### config.mk
export PLATFORM = asap7
export DESIGN_NAME = sprite_draw_sequencer
export DESIGN_NICKNAME = d
export VERILOG_FILES = /design/src/rtl/dino_pkg.sv /design/src/rtl/rect_scanner.sv /design/src/rtl/sprite_draw_sequencer.sv
export SDC_FILE = /design/constraint.sdc
export NUM_CORES = 1
export LEC_CHECK = 0
export BUFFER_PORTS_ARGS = -buffer_cell BUFx4_ASAP7_75t_R
export CAP_MARGIN = 20
export CORE_MARGIN = 1
export CORE_UTILIZATION = 63
export CORNER = TC
export CTS_BUF_LIST = BUFx8_ASAP7_75t_R
export CTS_CLUSTER_DIAMETER = 5
export DETAILED_ROUTE_END_ITERATION = 7
export PLACE_DENSITY = 0.81
export SETUP_SLACK_MARGIN = 10.0
export SKIP_LAST_GASP = 1
export SLEW_MARGIN = 40
export SYNTH_ARGS = -nofsm -noshare
export SYNTH_HDL_FRONTEND = slang
export SYNTH_HIERARCHICAL = 1
export SYNTH_MINIMUM_KEEP_SIZE = 0
export SYNTH_SLANG_ARGS = --single-unit
export TNS_END_PERCENT = 100
### constraint.sdc
# times in ps, capacitances in fF
create_clock -name clk -period 812 [get_ports clk]
set_clock_uncertainty 5 [all_clocks]
set_input_delay 121.8 -clock clk [delete_from_list [all_inputs] [get_ports clk]]
set_output_delay 121.8 -clock clk [all_outputs]
set_load 5 [all_outputs]
### src/rtl/dino_pkg.sv
// rtl/dino_pkg.sv - colours, geometry defaults and draw-state encoding shared by renderer and game logic
package dino_pkg;

    localparam logic [2:0] BG   = 3'b011;
    localparam logic [2:0] DINO = 3'b010;
    localparam logic [2:0] OBS1 = 3'b100;
    localparam logic [2:0] OBS2 = 3'b101;
    localparam logic [2:0] GRND = 3'b110;

    localparam int DINO_LEFT_DEF  = 15;
    localparam int DINO_W_DEF     = 10;
    localparam int DINO_H_DEF     = 12;
    localparam int OBS_W_DEF      = 12;
    localparam int GROUND_TOP_DEF = 105;
    localparam int X_MAX_DEF      = 159;
    localparam int Y_MAX_DEF      = 119;

    typedef enum logic [3:0] {
        IDLE, FILL_SKY, FILL_GND,
        ERASE_OBS2, ERASE_OBS1, ERASE_DINO,
        DRAW_OBS2, DRAW_OBS1, DRAW_DINO,
        DONE
    } draw_state_e;

    typedef struct packed {
        logic [7:0] dino_y;
        logic [7:0] o1_x;
        logic [7:0] o1_h;
        logic [7:0] o2_x;
        logic [7:0] o2_h;
    } pos_t;

    // Obstacles grow upward from the ground; taller ones are cut at the top of the sky.
    function automatic logic [7:0] clamp_h(input logic [7:0] h, input int top);
        return (h > 8'(top)) ? 8'(top) : h;
    endfunction

endpackage

### src/rtl/rect_scanner.sv
// rtl/rect_scanner.sv - row-major rectangle address generator, one pixel per cycle, no idle cycle between rectangles
module rect_scanner (
    input  logic       clk,
    input  logic       rst,
    input  logic       start,
    input  logic [8:0] x0,
    input  logic [8:0] y0,
    input  logic [8:0] w,
    input  logic [8:0] h,
    output logic [8:0] x,
    output logic [8:0] y,
    output logic       valid,
    output logic       last
);

    logic [8:0] cx_q, cy_q;

    // start holds the counters at the origin so the first address is ready on the first cycle of a rectangle
    assign valid = !start && (w != 9'd0) && (h != 9'd0);
    assign last  = valid && (cx_q == w - 9'd1) && (cy_q == h - 9'd1);
    assign x     = x0 + cx_q;
    assign y     = y0 + cy_q;

    always_ff @(posedge clk or posedge rst) begin
        if (rst) begin
            cx_q <= '0;
            cy_q <= '0;
        end else if (!valid || last) begin
            cx_q <= '0;
            cy_q <= '0;
        end else if (cx_q == w - 9'd1) begin
            cx_q <= '0;
            cy_q <= cy_q + 9'd1;
        end else begin
            cx_q <= cx_q + 9'd1;
        end
    end

endmodule

### src/rtl/sprite_draw_sequencer.sv
// rtl/sprite_draw_sequencer.sv - per-frame erase/redraw of dino and two obstacles into a vga_adapter
// Build option DRAW_SKIP_UNCHANGED_EN: objects that did not move are neither erased nor redrawn.
module sprite_draw_sequencer
    import dino_pkg::*;
#(
    parameter int DINO_LEFT  = DINO_LEFT_DEF,
    parameter int DINO_W     = DINO_W_DEF,
    parameter int DINO_H     = DINO_H_DEF,
    parameter int OBS_W      = OBS_W_DEF,
    parameter int GROUND_TOP = GROUND_TOP_DEF,
    parameter int X_MAX      = X_MAX_DEF,
    parameter int Y_MAX      = Y_MAX_DEF
) (
    input  logic       clk,
    input  logic       reset,
    input  logic       frame_tick,
    input  logic [7:0] dinoY,
    input  logic [7:0] obs1X,
    input  logic [7:0] obs1H,
    input  logic [7:0] obs2X,
    input  logic [7:0] obs2H,
    output logic [7:0] x,
    output logic [6:0] y,
    output logic [2:0] color,
    output logic       plot,
    output logic       busy,
    output logic       done,
    output logic       overrun
);

    draw_state_e state_q, state_d;
    pos_t        pos_in, snap_q, prev_q, cur;
    logic        prev_valid_q, overrun_q;
    logic [7:0]  h1_cur, h2_cur, h1_prev, h2_prev;
    logic        same_dino, same_o1, same_o2;
    logic [5:0]  act;
    logic [8:0]  rx0, ry0, rw, rh, sx, sy;
    logic [2:0]  rcol;
    logic        scan_start, scan_valid, scan_last;
    logic [7:0]  x_q;
    logic [6:0]  y_q;
    logic [2:0]  color_q;
    logic        plot_q;

    assign pos_in = {dinoY, obs1X, obs1H, obs2X, obs2H};
    // In IDLE the sequencer must decide its first state from the values being snapshotted this cycle.
    assign cur    = (state_q == IDLE) ? pos_in : snap_q;

    assign h1_cur  = clamp_h(cur.o1_h, GROUND_TOP);
    assign h2_cur  = clamp_h(cur.o2_h, GROUND_TOP);
    assign h1_prev = clamp_h(prev_q.o1_h, GROUND_TOP);
    assign h2_prev = clamp_h(prev_q.o2_h, GROUND_TOP);

`ifdef DRAW_SKIP_UNCHANGED_EN
    assign same_dino = prev_valid_q && (cur.dino_y == prev_q.dino_y);
    assign same_o1   = prev_valid_q && (cur.o1_x == prev_q.o1_x) && (cur.o1_h == prev_q.o1_h);
    assign same_o2   = prev_valid_q && (cur.o2_x == prev_q.o2_x) && (cur.o2_h == prev_q.o2_h);
`else
    assign same_dino = 1'b0;
    assign same_o1   = 1'b0;
    assign same_o2   = 1'b0;
`endif

    // One bit per ERASE/DRAW state, in state order; a clear bit means that state takes zero cycles.
    assign act[0] = prev_valid_q && (h2_prev != 8'd0) && !same_o2;
    assign act[1] = prev_valid_q && (h1_prev != 8'd0) && !same_o1;
    assign act[2] = prev_valid_q && !same_dino;
    assign act[3] = (h2_cur != 8'd0) && !same_o2;
    assign act[4] = (h1_cur != 8'd0) && !same_o1;
    assign act[5] = !same_dino;

    function automatic draw_state_e next_rect(input logic [5:0] mask, input int from);
        draw_state_e n = DONE;
        for (int k = int'(DRAW_DINO); k >= int'(ERASE_OBS2); k--) begin
            if (k > from && mask[k - int'(ERASE_OBS2)]) n = draw_state_e'(4'(k));
        end
        return n;
    endfunction

    always_comb begin
        state_d    = state_q;
        scan_start = 1'b0;
        rx0        = '0;
        ry0        = '0;
        rw         = '0;
        rh         = '0;
        rcol       = BG;
        case (state_q)
            IDLE: begin
                scan_start = 1'b1;
                if (frame_tick) state_d = prev_valid_q ? next_rect(act, int'(FILL_GND)) : FILL_SKY;
            end
            FILL_SKY: begin
                rw = 9'(X_MAX + 1);
                rh = 9'(GROUND_TOP);
            end
            FILL_GND: begin
                ry0  = 9'(GROUND_TOP);
                rw   = 9'(X_MAX + 1);
                rh   = 9'(Y_MAX - GROUND_TOP + 1);
                rcol = GRND;
            end
            ERASE_OBS2, DRAW_OBS2: begin
                rx0  = (state_q == DRAW_OBS2) ? {1'b0, cur.o2_x} : {1'b0, prev_q.o2_x};
                rh   = (state_q == DRAW_OBS2) ? {1'b0, h2_cur} : {1'b0, h2_prev};
                ry0  = 9'(GROUND_TOP) - rh;
                rw   = 9'(OBS_W);
                rcol = (state_q == DRAW_OBS2) ? OBS2 : BG;
            end
            ERASE_OBS1, DRAW_OBS1: begin
                rx0  = (state_q == DRAW_OBS1) ? {1'b0, cur.o1_x} : {1'b0, prev_q.o1_x};
                rh   = (state_q == DRAW_OBS1) ? {1'b0, h1_cur} : {1'b0, h1_prev};
                ry0  = 9'(GROUND_TOP) - rh;
                rw   = 9'(OBS_W);
                rcol = (state_q == DRAW_OBS1) ? OBS1 : BG;
            end
            ERASE_DINO, DRAW_DINO: begin
                rx0  = 9'(DINO_LEFT);
                ry0  = (state_q == DRAW_DINO) ? {1'b0, cur.dino_y} : {1'b0, prev_q.dino_y};
                rw   = 9'(DINO_W);
                rh   = 9'(DINO_H);
                rcol = (state_q == DRAW_DINO) ? DINO : BG;
            end
            DONE: begin
                scan_start = 1'b1;
                state_d    = IDLE;
            end
            default: begin
                scan_start = 1'b1;
                state_d    = IDLE;
            end
        endcase
        if (scan_last) state_d = (state_q == FILL_SKY) ? FILL_GND : next_rect(act, int'(state_q));
    end

    rect_scanner u_scan (
        .clk   (clk),
        .rst   (reset),
        .start (scan_start),
        .x0    (rx0),
        .y0    (ry0),
        .w     (rw),
        .h     (rh),
        .x     (sx),
        .y     (sy),
        .valid (scan_valid),
        .last  (scan_last)
    );

    always_ff @(posedge clk or posedge reset) begin
        if (reset) begin
            state_q      <= IDLE;
            snap_q       <= '0;
            prev_q       <= '0;
            prev_valid_q <= 1'b0;
            overrun_q    <= 1'b0;
            x_q          <= '0;
            y_q          <= '0;
            color_q      <= BG;
            plot_q       <= 1'b0;
        end else begin
            state_q <= state_d;
            if (state_q == IDLE && frame_tick) snap_q <= pos_in;
            if (state_q != IDLE && frame_tick) overrun_q <= 1'b1;
            if (state_q == DONE) begin
                prev_q       <= snap_q;
                prev_valid_q <= 1'b1;
            end
            // Off-screen pixels still take their cycle but never reach the frame buffer.
            plot_q <= scan_valid && (sx <= 9'(X_MAX)) && (sy <= 9'(Y_MAX));
            if (scan_valid) begin
                x_q     <= sx[7:0];
                y_q     <= sy[6:0];
                color_q <= rcol;
            end
        end
    end

    assign x       = x_q;
    assign y       = y_q;
    assign color   = color_q;
    assign plot    = plot_q;
    assign busy    = (state_q != IDLE);
    assign done    = (state_q == DONE);
    assign overrun = overrun_q;

endmodule

==> results, run 1 <==
- TritonCTS created 17 clock buffers.
- At the later pin of the worst-skew pair, clock insertion delay measures ~67 ps.
- Derived from the worst setup path, the maximum achievable clock frequency is approximately 1300 MHz.
- The adder and majority gate portion of the synthesized area is ~2.6%.
- Clock-pin slew was measured on the worst setup and hold paths at 20 ps.
- The run finished with clean final reports.
- The synthesized netlist devotes around 24% of its cell area to compound gates.
- The number of global-route vias before repair is ~8.0k.
- Measured along the y axis, the die boundary spans ~16 um.
- The total number of vias is between 8k and 9k.
- The power per cell area is between 2000 and 3000 mW/mm2.
- Sorting the synthesized cells by how often they occur yields DFFASRHQNx1_ASAP7_75t_R (123), OA21x2_ASAP7_75t_R (114), INVx1_ASAP7_75t_R (93), NAND2x1_ASAP7_75t_R (89), AND2x2_ASAP7_75t_R (60).
- The H-tree depth is 4.
- Before antenna repair, the detailed router went through 4 iterations.
- The maximum number of pins on one net before global-route repair is just over 50.
- From left edge to right edge, the die measures approximately 16 um.
- The layout net count is ~1.2k.
- For this run the aggregate overflow at the end of global routing stands at 0.
- The launch point of the worst reg-to-reg path is state_q[2].
- In this run the cell area measured after placement is about 140 um2.
- The clock tree root buffer cell is BUFx8_ASAP7_75t_R.
- The number of filler instances in the final layout is between 900 and 1k.
- After detailed routing, the number of vias per cell comes to between 7 and 8.
- In the synthesized netlist the async set-or-reset flop fraction comes to 100%.
- The total count of max-transition violations in the final report is 0.
- The number of buffers inserted for hold repair after clock tree synthesis is 0.
- Data on the critical path is required at its endpoint by approximately 850 ps.
- After Yosys synthesis, and, or, nand and nor cells account for between 20% and 30% of the synthesized area.
- Setup violations remaining at the end of the flow were counted as 0.
- After synthesis the netlist holds a flip-flop and latch count of around 120.
- The repair_antennas step left the layout with diodes totalling 0.
- The multi-input combinational cell area is about 69 um2.
- The count of nets left with antenna violations once routing finished came out at 0.
- The number of setup buffers added after CTS is 0.
- Counting instances, the worst hold path has a depth of 1.
- The max-slew headroom at the worst pin is 42.5%.
- The startpoint of the worst hold path is prev_q[29].
- The worst setup path is captured at a flip-flop.
- After detailed routing, the number of remaining DRC violations is 0.
- Of the total synthesized cell area, the portion taken by XOR and XNOR cells is approximately 5.9%.
- The worst hold path belongs to the class reg2reg.
- The weighted congestion reported at the end of routability-driven placement is between 0.5 and 0.6.
- Registers take around 47 um2.
- The number of DRC markers after the initial detailed-route iteration is about 300.
- The post-synthesis instance area is approximately 120 um2.
- In this run, post-CTS repair resized a total of 0 instances.
- The routed wire length is 2400 um.
- The synthesized netlist contains 52 unique library cells.
- The final-report hold violation count is 0.
- Of all cell types, the one taking the most synthesized area is DFFASRHQNx1_ASAP7_75t_R.
- The number of ports placed on the die boundary is 65.
- The setup check on the worst reg-to-reg path leaves a slack of 70 ps.
- The most frequently used flop master after synthesis is DFFASRHQNx1_ASAP7_75t_R.
- The effective utilization at floorplan is between 60 and 70%.
- The area growth from synthesis to layout is 15.4%.
- The most critical setup path has its startpoint at state_q[2].
- The die covers roughly 260 um2.
- The maximum buffer depth of the clock tree is 2.
- The startpoint-to-endpoint class of the critical path is reg2reg.
- The worst path uses 91.4% of the clock period.
- By area the synthesized netlist is led by DFFASRHQNx1_ASAP7_75t_R (37%), OA21x2_ASAP7_75t_R (9.3%), NAND2x1_ASAP7_75t_R (6.2%).
- The maximum vdd ir drop is 1390 uV.
- After routing the design area is 144 um2.
- The post-layout minimum cycle time is ~740 ps.
- The worst hold path terminates at prev_q[29].
- The dominant combinational cell family by area after synthesis is compound AO/OA/AOI/OAI gates.
- Excluding fillers, the count of instances in the completed layout stands at 1220.
- Summing the sequential cell areas from Yosys gives 37.4% of the chip area.
- Synthesis produced a netlist whose cell count is 917.
- The count of standard-cell rows is 51.
- The post-route setup TNS is 0 ps.
- Of the post-synthesis cell area, the dominant cell type holds between 30 and 40%.
- The mean routed wirelength per cell is between 1.5 and 2 um.
- At the worst endpoint, the arrival time is roughly 780 ps.
- The average instance in the mapped netlist occupies about 0.14 um2.
- The tree built by TritonCTS fans out to 123 sinks.
- TritonCTS built the clock tree.
- The global-route usage over all layers is 11.5%.
- Total power for the finished layout comes to 0.364 mW.
- The core footprint is 193 um2.
- The global-route wire length before repair is around 3900 um.
- At the pin with the least slew margin, the transition time is 184 ps.
- The peak fanout along the critical path is 39.
- The share of layout cells above drive strength 1 is a little over a third.
- The cell with the most instances after synthesis is DFFASRHQNx1_ASAP7_75t_R.
- Max-cap violations in this run came to 0.
- The number of warnings reported in the yosys synthesis log is 33.
- The cell leakage power is ~130 nW.
- Including well taps, the total number of placed cells is between 1k and 1.5k.
- STA classifies the critical path startpoint as a flip-flop.
- The logic depth of the worst register-to-register path is 20.
- Setup repair after global routing left no endpoint under its margin.
- The placed wire-length estimate is between 1500 and 2000 um.
- Measured on the finished design, the core utilization comes to between 70% and 80%.
- The terminus of the critical flop-to-flop path is plot.
- In this run the tool buffered the top-level ports with 64 buffer cells.
per-layer routing:
metal / vias up / global-route usage, % / wire, um
M3: 574 / 22.9 / 1210
M7: - / 0 / 0
M4: 55 / 2.88 / 249
M1: 3340 / - / -
M5: 0 / 2.59 / 51
M6: 0 / 0 / 0
M2: 4928 / 28.2 / 890
cell families (layout without fill, tap and decap cells):
family,Yosys count,after routing
AO/OA/AOI/OAI,274,274
AND/OR/NAND/NOR,301,301
flip-flops,123,123
buffers and inverters,150,210
other,3,144
adder cells (fa/ha/maj),20,20
XOR/XNOR,46,46
metrics by stage:
| stage | hold WS, ps | setup WS (ps) |
|---|---|---|
| after floorplan | 50.3 | 143 |
| after global placement | 51.5 | 92.2 |
| after detailed placement | 52.2 | 84.0 |
| after CTS | 51.7 | 75.5 |
| after global routing | 53.2 | 49.1 |
| final | 51.6 | 70.1 |
layout make-up:
cell class | count | share of cell area, %
multi-input cells | 641 | 48.1
flip-flops and latches | 123 | 32.4
repair buffers | 80 | 5.83
tie cells | 144 | 4.38
inverters | 98 | 3.10
clock inverters | 15 | 2.08
clock buffers | 17 | 2.07
well taps | 102 | 2.07
worst max-delay path by stage:
stage,to,cells after the start,slack (ps)
after floorplan,plot,21,143
after global placement,plot,20,92
after detailed placement,plot,20,84
after CTS,plot,20,76
after global routing,plot,20,49
final,plot,20,70
placed cells by master, fill, tap and decap left out, drive strengths merged, types with 4 or more instances in the layout:
cell,instances
INV,107
NAND3,4
OA21,114
CKINVDC,6
TIEHI,123
OR2,22
AND4,14
OR5,6
AOI21,31
BUF,97
OA211,16
OAI22,5
OA222,4
NAND2,89
OR4,12
AND2,60
OAI21,20
DFFASRHQN,123
MAJ,11
OR3,34
AO21,56
AO221,10
NOR3,11
TIELO,21
XNOR2,32
AO32,8
FA,9
NOR2,21
XOR2,14
AND3,25
critical path, cell delays in order, from the launching register on:
cell and delay [ps]:
DFFASRHQNx1_ASAP7_75t_R 83, AND4x1_ASAP7_75t_R 41, BUFx6f_ASAP7_75t_R 35, INVx3_ASAP7_75t_R 38
OA21x2_ASAP7_75t_R 36, OA21x2_ASAP7_75t_R 28, AO32x1_ASAP7_75t_R 37, AO32x1_ASAP7_75t_R 37
AO21x1_ASAP7_75t_R 29, MAJx2_ASAP7_75t_R 33, MAJx2_ASAP7_75t_R 30, FAx1_ASAP7_75t_R 21
INVx1_ASAP7_75t_R 17, FAx1_ASAP7_75t_R 23, INVx1_ASAP7_75t_R 18, FAx1_ASAP7_75t_R 36
FAx1_ASAP7_75t_R 30, XOR2x2_ASAP7_75t_R 41, XNOR2x2_ASAP7_75t_R 35, OR5x1_ASAP7_75t_R 46
NOR2x1_ASAP7_75t_R 13
registers in the layout, indices dropped and copies added, names as in the netlist:
| name | cells |
|---|---|
| prev_q | 40 |
| snap_q | 40 |
| u_scan/cx_q | 9 |
| u_scan/cy_q | 9 |
| x | 8 |
| y | 7 |
| state_q | 4 |
| color | 3 |
| overrun | 1 |
| plot | 1 |
| prev_valid_q | 1 |
where the power goes:
group / switching (mW) / leakage (nW) / total, mW / internal [mW]
registers: 0.00570 / 20.0 / 0.131 / 0.125
clock network: 0.0911 / 6.37 / 0.175 / 0.0843
logic: 0.0302 / 107 / 0.0574 / 0.0271
Power figures use the tool's default switching activity.
==> run 2, diff against run 1 <==
CELL_PAD_IN_SITES_DETAIL_PLACEMENT = 1   (was default)
CELL_PAD_IN_SITES_GLOBAL_PLACEMENT = 1   (was default)
CORE_UTILIZATION = 51   (was 63)
CTS_CLUSTER_SIZE = 24   (was default)
==> results, run 2 (synthesis gave the netlist of run 1 again) <==
- The flow ran to the end, and the final reports show no timing, DRC or antenna violations.
- For this run, the total global-route usage over all layers was measured as between 10% and 20%.
- The completed layout was analyzed and its total power is 0.362 mW.
- The total count of max-transition violations in the final report came to 0.
- The routed wire length is slightly below 3000 um.
- The clock tree root buffer cell is BUFx8_ASAP7_75t_R.
- The routed wire length on M3 is 1550 um.
- The final-report hold violation count was 0.
- The share of layout cells above drive strength 1 is 36.6%.
- The startpoint of the worst hold path is prev_q[25].
- The critical path contains buffers and inverters numbering 4 combined.
- Setup repair after global routing left no endpoint under its margin.
- The worst setup path is captured at a flip-flop.
- In this run, CTS created clock tree buffers numbering 17.
- At the placement stage, the worst setup path has a slack of between 70 and 80 ps.
- The hold path depth is 1.
- The total M4 wirelength after detailed routing is between 150 and 200 um.
- The number of maximum-capacitance violations is 0.
- The post-route setup TNS is 0 ps.
- The max-slew headroom at the worst pin is roughly two fifths.
- The die outline height is roughly 18 um.
- The die covers roughly 310 um2.
- The global-route wire length before repair is 4490 um.
- VDD sags by at most about 1500 uV.
- For this block, the via count after detailed routing is about 9k.
- The worst stage delay on the critical path is around 68 ps.
- Routed signal wires occupy layers up through M5.
- The data arrival time at the worst-slack endpoint is about 780 ps.
- The terminus of the critical flop-to-flop path is plot.
- The final critical path takes up about nine tenths of the cycle.
- The peak fanout along the critical path is 19.
- The number of global-route vias before repair was 8404.
- The maximum frequency from static timing analysis is 1350 MHz.
- The cell family contributing the most delay on the critical path is adder cells.
- The worst-case hold path end point is prev_q[25].
- For the worst-skew pair, the clock arrives at the later sink with an insertion delay of between 60 and 70 ps.
- The effective utilization at floorplan is between 50% and 60%.
- The library cells used most frequently in the layout, excluding fill and tap cells, are DFFASRHQNx1_ASAP7_75t_R (123), TIEHIx1_ASAP7_75t_R (123), OA21x2_ASAP7_75t_R (114).
- The smallest setup slack after layout is 69.4 ps.
- The startpoint-to-endpoint class of the critical path is reg2reg.
- The critical path goes through AND4x1, BUFx3, INVx3, OA21x2, OA21x2, AO32x1, AO32x1, AO21x1, MAJx2, MAJx2, FAx1, INVx1, FAx1, INVx1, FAx1, FAx1, XOR2x2, XNOR2x2, OR5x1, NOR2x1.
- In this run the standard cell core region covers between 200 and 250 um2.
- The post-layout minimum cycle time is 743 ps.
- The number of buffers inserted for hold repair after clock tree synthesis is 0.
- The largest registers in the layout are prev_q (40), snap_q (40).
- For this run, the detailed router's first-pass iteration total came to 4.
- The number of setup buffers added after CTS is 0.
- The via density per instance is about 7.3.
- Dividing total power by cell area gives a power density of about 2500 mW/mm2.
- Across all hold checks on the routed design, the worst slack comes to a little over 50 ps.
- The maximum number of pins on one net before global-route repair is just over 60.
- From left edge to right edge, the die measures ~18 um.
- The register-to-register setup slack is between 60 and 70 ps.
- The clock passes through at most 2 buffers.
- The placed wire-length estimate is 2180 um.
- The number of cells on the worst reg-to-reg path is 20.
- After detailed routing, the average wire length per cell comes to approximately 2.3 um.
- Setup violations remaining at the end of the flow were counted as 0.
- Counting stages on the worst path, the most repeated cell is FAx1_ASAP7_75t_R.
- The element type at the critical path start is a flip-flop.
- The H-tree depth is 4.
- For the pin with the worst max-slew slack, the measured transition is around 190 ps.
- TritonCTS built the clock tree.
- For this run, the post-layout net count is 1160.
- After clock tree synthesis, the clock-pin slew on the worst setup and hold paths is approximately 17 ps.
- The launch point of the worst reg-to-reg path is state_q[2].
- In this run the count of I/O pins placed on the die edge is 65.
- The number of port buffers is 64.
- The floorplan has 57 rows.
- The signed area change from the synthesized netlist to the final layout is 16.0%.
- Data on the critical path is required at its endpoint by about 850 ps.
- The weighted congestion reported at the end of routability-driven placement is 0.578.
- The number of DRC markers after the initial detailed-route iteration is roughly 260.
- The count of antenna diodes in the layout is 0.
- The total clock sinks is 123.
- For this run the aggregate overflow at the end of global routing stands at 0.
- In this run the worst hold path is classified as reg2reg.
- The post-cts repair resize count is 0.
- The number of DRC violations after detailed routing is 0.
- The library cell contributing the largest single delay on the critical path is AND4x1_ASAP7_75t_R.
- The post-detailed-route count of antenna-violating nets is 0.
- The detailed router put a total of 1090 um of wire on M2.
- The analysis attributes to cell leakage a power of approximately 130 nW.
-- run 2: worst max-delay path by stage --
stage,to,from,cells past startpoint,slack (ps)
2_1_floorplan,plot,state_q[2],21,143
3_3_place_gp,plot,state_q[2],20,87
3_5_place_dp,plot,state_q[2],20,79
4_1_cts,plot,state_q[2],20,70
5_1_grt,plot,state_q[2],20,42
6_report,plot,state_q[2],20,69
-- run 2: routing by layer --
layer / vias to the layer above / track usage [%]
M7: - / 0
M3: 440 / 25.1
M2: 5185 / 26.4
M5: 0 / 1.98
M6: 0 / 0
M4: 44 / 2.34
M1: 3345 / -
-- run 2: where the power goes --
group / internal [mW] / switching [mW]
Combinational: 0.0272 / 0.0310
Sequential: 0.125 / 0.00608
Clock: 0.0825 / 0.0903
-- run 2: layout make-up --
type	instances	area (um2)
fill	1765	95.5
multi-input combinational	641	69.2
sequential	123	46.6
timing repair buffer	83	8.75
tie	144	6.30
inverter	98	4.46
tap	114	3.32
clock inverter	15	3.03
clock buffer	17	2.97
-- run 2: metrics by stage --
stage	util [%]	area [um2]	cells
global placement	57.4	138	1199
global route	60.2	145	1235
detailed placement	57.5	138	1201
CTS	60.0	144	1233
floorplan	-	131	1058
finish	60.2	145	1235
==> run 3, diff against run 2 <==
ABC_AREA = 1   (was default)
CORE_UTILIZATION = 50   (was 51)
GPL_TIMING_DRIVEN = 1   (was default)
==> results, run 3 <==
- The run finished with clean final reports.
- The library cell contributing the largest single delay on the critical path is DFFASRHQNx1_ASAP7_75t_R.
- Detailed placement finished with a half-perimeter wire length of about 2300 um.
- The average size of a mapped cell is roughly 0.12 um2.
- Across the run, the number of max-cap violations was 0.
- The total clock sinks is 123.
- The routed wire length on M3 is approximately 1500 um.
- Summing over every cut layer, the via total after detailed routing is roughly 9.8k.
- The layout net count is 1349.
- Together, buffers and inverters on the worst path number 2.
- After synthesis the cells add up to around 130 um2.
- The data arrival time at the worst-slack endpoint is ~800 ps.
- Setup violations remaining at the end of the flow were counted as 0.
- The floorplan has 60 rows.
- Dividing the detail-routed wire length by the instance count gives about 2.1 um.
- After filler insertion, the fill cell instance count of the layout stands at a little over 2k.
- The cell with the most instances after synthesis is INVx1_ASAP7_75t_R.
- The number of ports placed on the die boundary is between 60 and 70.
- The number of DRC violations after detailed routing is 0.
- Clock latency on the worst-skew pair, taken at its later pin, is ~66 ps.
- The max-slew headroom at the worst pin is between 50% and 60%.
- In the layout the commonest cells are INVx1_ASAP7_75t_R (185), NOR2x1_ASAP7_75t_R (143), AO21x1_ASAP7_75t_R (126).
- The number of storage elements in the synthesis netlist is around 120.
- The required time at the worst-slack endpoint is between 800 and 900 ps.
- The nature of the critical path endpoint is a flip-flop.
- The maximum number of pins on one net before global-route repair is between 60 and 70.
- The post-route setup TNS is 0 ps.
- The global-route wire length before repair is 4730 um.
- The final-report hold violation count was 0.
- The die outline height is 18.4 um.
- The endpoint identified for the worst register-to-register timing path is state_q[0].
- The power per cell area is 8180 mW/mm2.
- The number of global-route vias before repair was 9095.
- In this run the worst path has a maximum fanout of 23.
- The completed layout was analyzed and its total power is between 1 and 1.5 mW.
- The floorplan step defined a die boundary enclosing approximately 340 um2.
- The footprint of the flip-flops and latches is 46.6 um2.
- Summed over all layers, the routed wires come to about 3000 um.
- The path class of the tightest hold or removal check is reg2reg.
- The highest routed metal layer is M5.
- In the synthesized netlist, the cells that appear most often are INVx1_ASAP7_75t_R (186), NOR2x1_ASAP7_75t_R (143), AO21x1_ASAP7_75t_R (126), DFFASRHQNx1_ASAP7_75t_R (123), NAND2x1_ASAP7_75t_R (102).
- The total count of max-transition violations in the final report is 0.
- Once layout is complete, the utilization of the core stands at between 50 and 60%.
- The netlist uses 40 different library cells.
- The horizontal extent of the die is between 15 and 20 um.
- The most critical setup path has its startpoint at state_q[0].
- The number of cells on the worst reg-to-reg path is 24.
- The maximum vdd ir drop is approximately 3400 uV.
- Ranked by total cell area, the synthesized netlist is headed by DFFASRHQNx1_ASAP7_75t_R (35%), NOR2x1_ASAP7_75t_R (9.3%), AO21x1_ASAP7_75t_R (8.2%).
- Clock-pin slew was measured on the worst setup and hold paths at approximately 19 ps.
- The core footprint is ~270 um2.
- Buffers placed on the I/O ports in this run total between 60 and 70.
- The post-route standard cell area excluding fillers is around 160 um2.
- The repair_antennas step left the layout with diodes totalling 0.
- In this run the critical register-to-register path is launched from state_q[0].
- The congestion estimate from routability-driven global placement came to 0.569.
- Once placement finished, the instance area stood at ~150 um2.
- Setup slack on the worst reg-to-reg path comes out at 34 ps.
- The startpoint-to-endpoint class of the critical path is reg2reg.
- Leaving out fill and tap cells, the most frequent cell in the layout is INVx1_ASAP7_75t_R.
- The post-layout minimum cycle time is ~780 ps.
- In this run the number of H-tree levels came out at 4.
- The share of the clock period used by the worst path after layout is between 90% and 100%.
- Counting flops with an async set or reset pin after synthesis yields a share of 100%.
- The total clock buffers created by CTS is 17.
- The area fraction of the dominant cell type after synthesis is a little over a third.
- In this run the remaining antenna-violating nets after routing total 0.
- The number of warnings reported in the yosys synthesis log is 33.
- The longest clock path from root to sink contains 2 buffers.
- Setup repair after global routing could not meet its margin everywhere.
- The number of detailed-routing iterations run before antenna repair is 4.
- The CTS tree is done.
- In the final layout, the registers with the most flip-flops are prev_q (40), snap_q (40).
- For this block, the initial DRC count from the detailed router was roughly 210.
- STA classifies the critical path startpoint as a flip-flop.
- Hold repair after CTS inserted 0 buffers.
- The clock tree root buffer cell is BUFx8_ASAP7_75t_R.
- The maximum frequency from static timing analysis is approximately 1300 MHz.
- The proportion of synthesized chip area in sequential cells is 34.7%.
- In the final layout, the share of cells above drive strength 1 is between 15 and 20%.
- The via density per instance is about 6.8.
- Following the worst setup path forward leads to its endpoint at state_q[0].
- The gate count after technology mapping is between 1k and 1.5k.
- The total M4 wirelength after detailed routing is about 220 um.
- The library cell appearing most often on the critical path is AOI21x1_ASAP7_75t_R.
- The actual transition at the worst max-transition pin is approximately 160 ps.
- The cell taking the most area after synthesis is DFFASRHQNx1_ASAP7_75t_R.
- The post-route M2 wirelength is between 1000 and 1500 um.
- The cell family contributing the most delay on the critical path is simple AND/OR/NAND/NOR gates.
- In this run the static leakage power is 110 nW.
- The aggregate global routing overflow is 0.
- In this design, the stage delay of the slowest critical-path cell is 90 ps.
- The critical path runs through a total of 24 cells.
- The global-route usage over all layers is 10.7%.
- For this configuration, the core starts out at a cell density of 50.7%.
- Compared with the post-synthesis result, the final layout area differs by 15.9%.
- The multi-input combinational cell area is between 70 and 80 um2.
- Traced cell by cell, the critical path runs through NAND2x2, OAI21x1, OAI21x1, NOR2x1, NAND2x1, AOI21x1, AND2x2, AOI21x1, AO221x1, NOR2x2, NAND2x2, NOR2x2, NAND2x1, NOR2x1, AOI21x1, NAND3x1, INVx1, AND4x1, NOR2x1, NAND2x1, OA21x2, INVx2, AND2x2, AOI21x1.
- The most frequently used flop master after synthesis is DFFASRHQNx1_ASAP7_75t_R.
-- run 3: worst register-to-register path: stages, from the launching register on --
cell	delay (ps)
DFFASRHQNx1_ASAP7_75t_R	90
NAND2x2_ASAP7_75t_R	80
OAI21x1_ASAP7_75t_R	31
OAI21x1_ASAP7_75t_R	22
NOR2x1_ASAP7_75t_R	26
NAND2x1_ASAP7_75t_R	18
AOI21x1_ASAP7_75t_R	22
AND2x2_ASAP7_75t_R	30
AOI21x1_ASAP7_75t_R	17
AO221x1_ASAP7_75t_R	56
NOR2x2_ASAP7_75t_R	30
NAND2x2_ASAP7_75t_R	26
NOR2x2_ASAP7_75t_R	15
NAND2x1_ASAP7_75t_R	24
NOR2x1_ASAP7_75t_R	28
AOI21x1_ASAP7_75t_R	23
NAND3x1_ASAP7_75t_R	19
INVx1_ASAP7_75t_R	13
AND4x1_ASAP7_75t_R	51
NOR2x1_ASAP7_75t_R	34
NAND2x1_ASAP7_75t_R	19
OA21x2_ASAP7_75t_R	34
INVx2_ASAP7_75t_R	17
AND2x2_ASAP7_75t_R	24
AOI21x1_ASAP7_75t_R	12
-- run 3: logic make-up (layout without fill, tap and decap cells) --
| kind of cell | Yosys count | in the layout | synth area share (%) |
|---|---|---|---|
| AO/OA/AOI/OAI | 309 | 309 | 24.1 |
| XOR/XNOR | 35 | 35 | 4.20 |
| adder cells (fa/ha/maj) | 9 | 9 | 1.37 |
| buffers and inverters | 239 | 313 | 9.14 |
| flip-flops | 123 | 123 | 34.7 |
| other | 3 | 143 | 0.0976 |
| AND/OR/NAND/NOR | 377 | 378 | 26.4 |
-- run 3: layer usage --
metal,up-vias,global-route usage [%]
M4,40,2.01
M5,0,1.77
M1,3739,-
M6,0,0
M2,5560,26.5
M3,422,22.0
M7,-,0
-- run 3: worst min-delay path by stage --
stage / start / end / slack [ps] / depth (start not counted)
floorplan: color[0] / color[0] / 53 / 1
global placement: color[2] / color[2] / 56 / 1
detailed placement: color[2] / color[2] / 55 / 1
CTS: color[2] / color[2] / 55 / 1
global route: color[2] / color[2] / 57 / 1
finish: color[2] / color[2] / 55 / 1
-- run 3: repair_timing --
item                       4_1_cts  5_1_grt
setup endpoints to repair        0       19
setup buffers                    0        7
gates resized for setup          0        1
-- run 3: power by group --
group / switching, mW / total, mW / internal, mW
clock network: 0.0945 / 0.179 / 0.0844
registers: 0.0456 / 0.264 / 0.218
logic: 0.516 / 0.831 / 0.315
total: 0.656 / 1.27 / 0.618
-- run 3: area by class of cell --
| class | instances | area share, % |
|---|---|---|
| repair buffers | 89 | 5.93 |
| multi-input cells | 731 | 48.5 |
| flip-flops and latches | 123 | 29.9 |
| inverters | 192 | 5.47 |
| tie cells | 143 | 4.01 |
| clock buffers | 17 | 1.91 |
| clock inverters | 15 | 2.02 |
| well taps | 120 | 2.25 |
-- run 3: stage by stage --
| step | hold slack (ps) | cells | setup WS [ps] |
|---|---|---|---|
| 2_1_floorplan | 52.5 | 1235 | 99.7 |
| 3_5_place_dp | 55.4 | 1386 | 42.7 |
| 5_1_grt | 57.2 | 1430 | -0.157 |
| 3_3_place_gp | 55.5 | 1386 | 58.3 |
| 4_1_cts | 55.2 | 1418 | 29.5 |
| 6_report | 54.6 | 1430 | 33.7 |
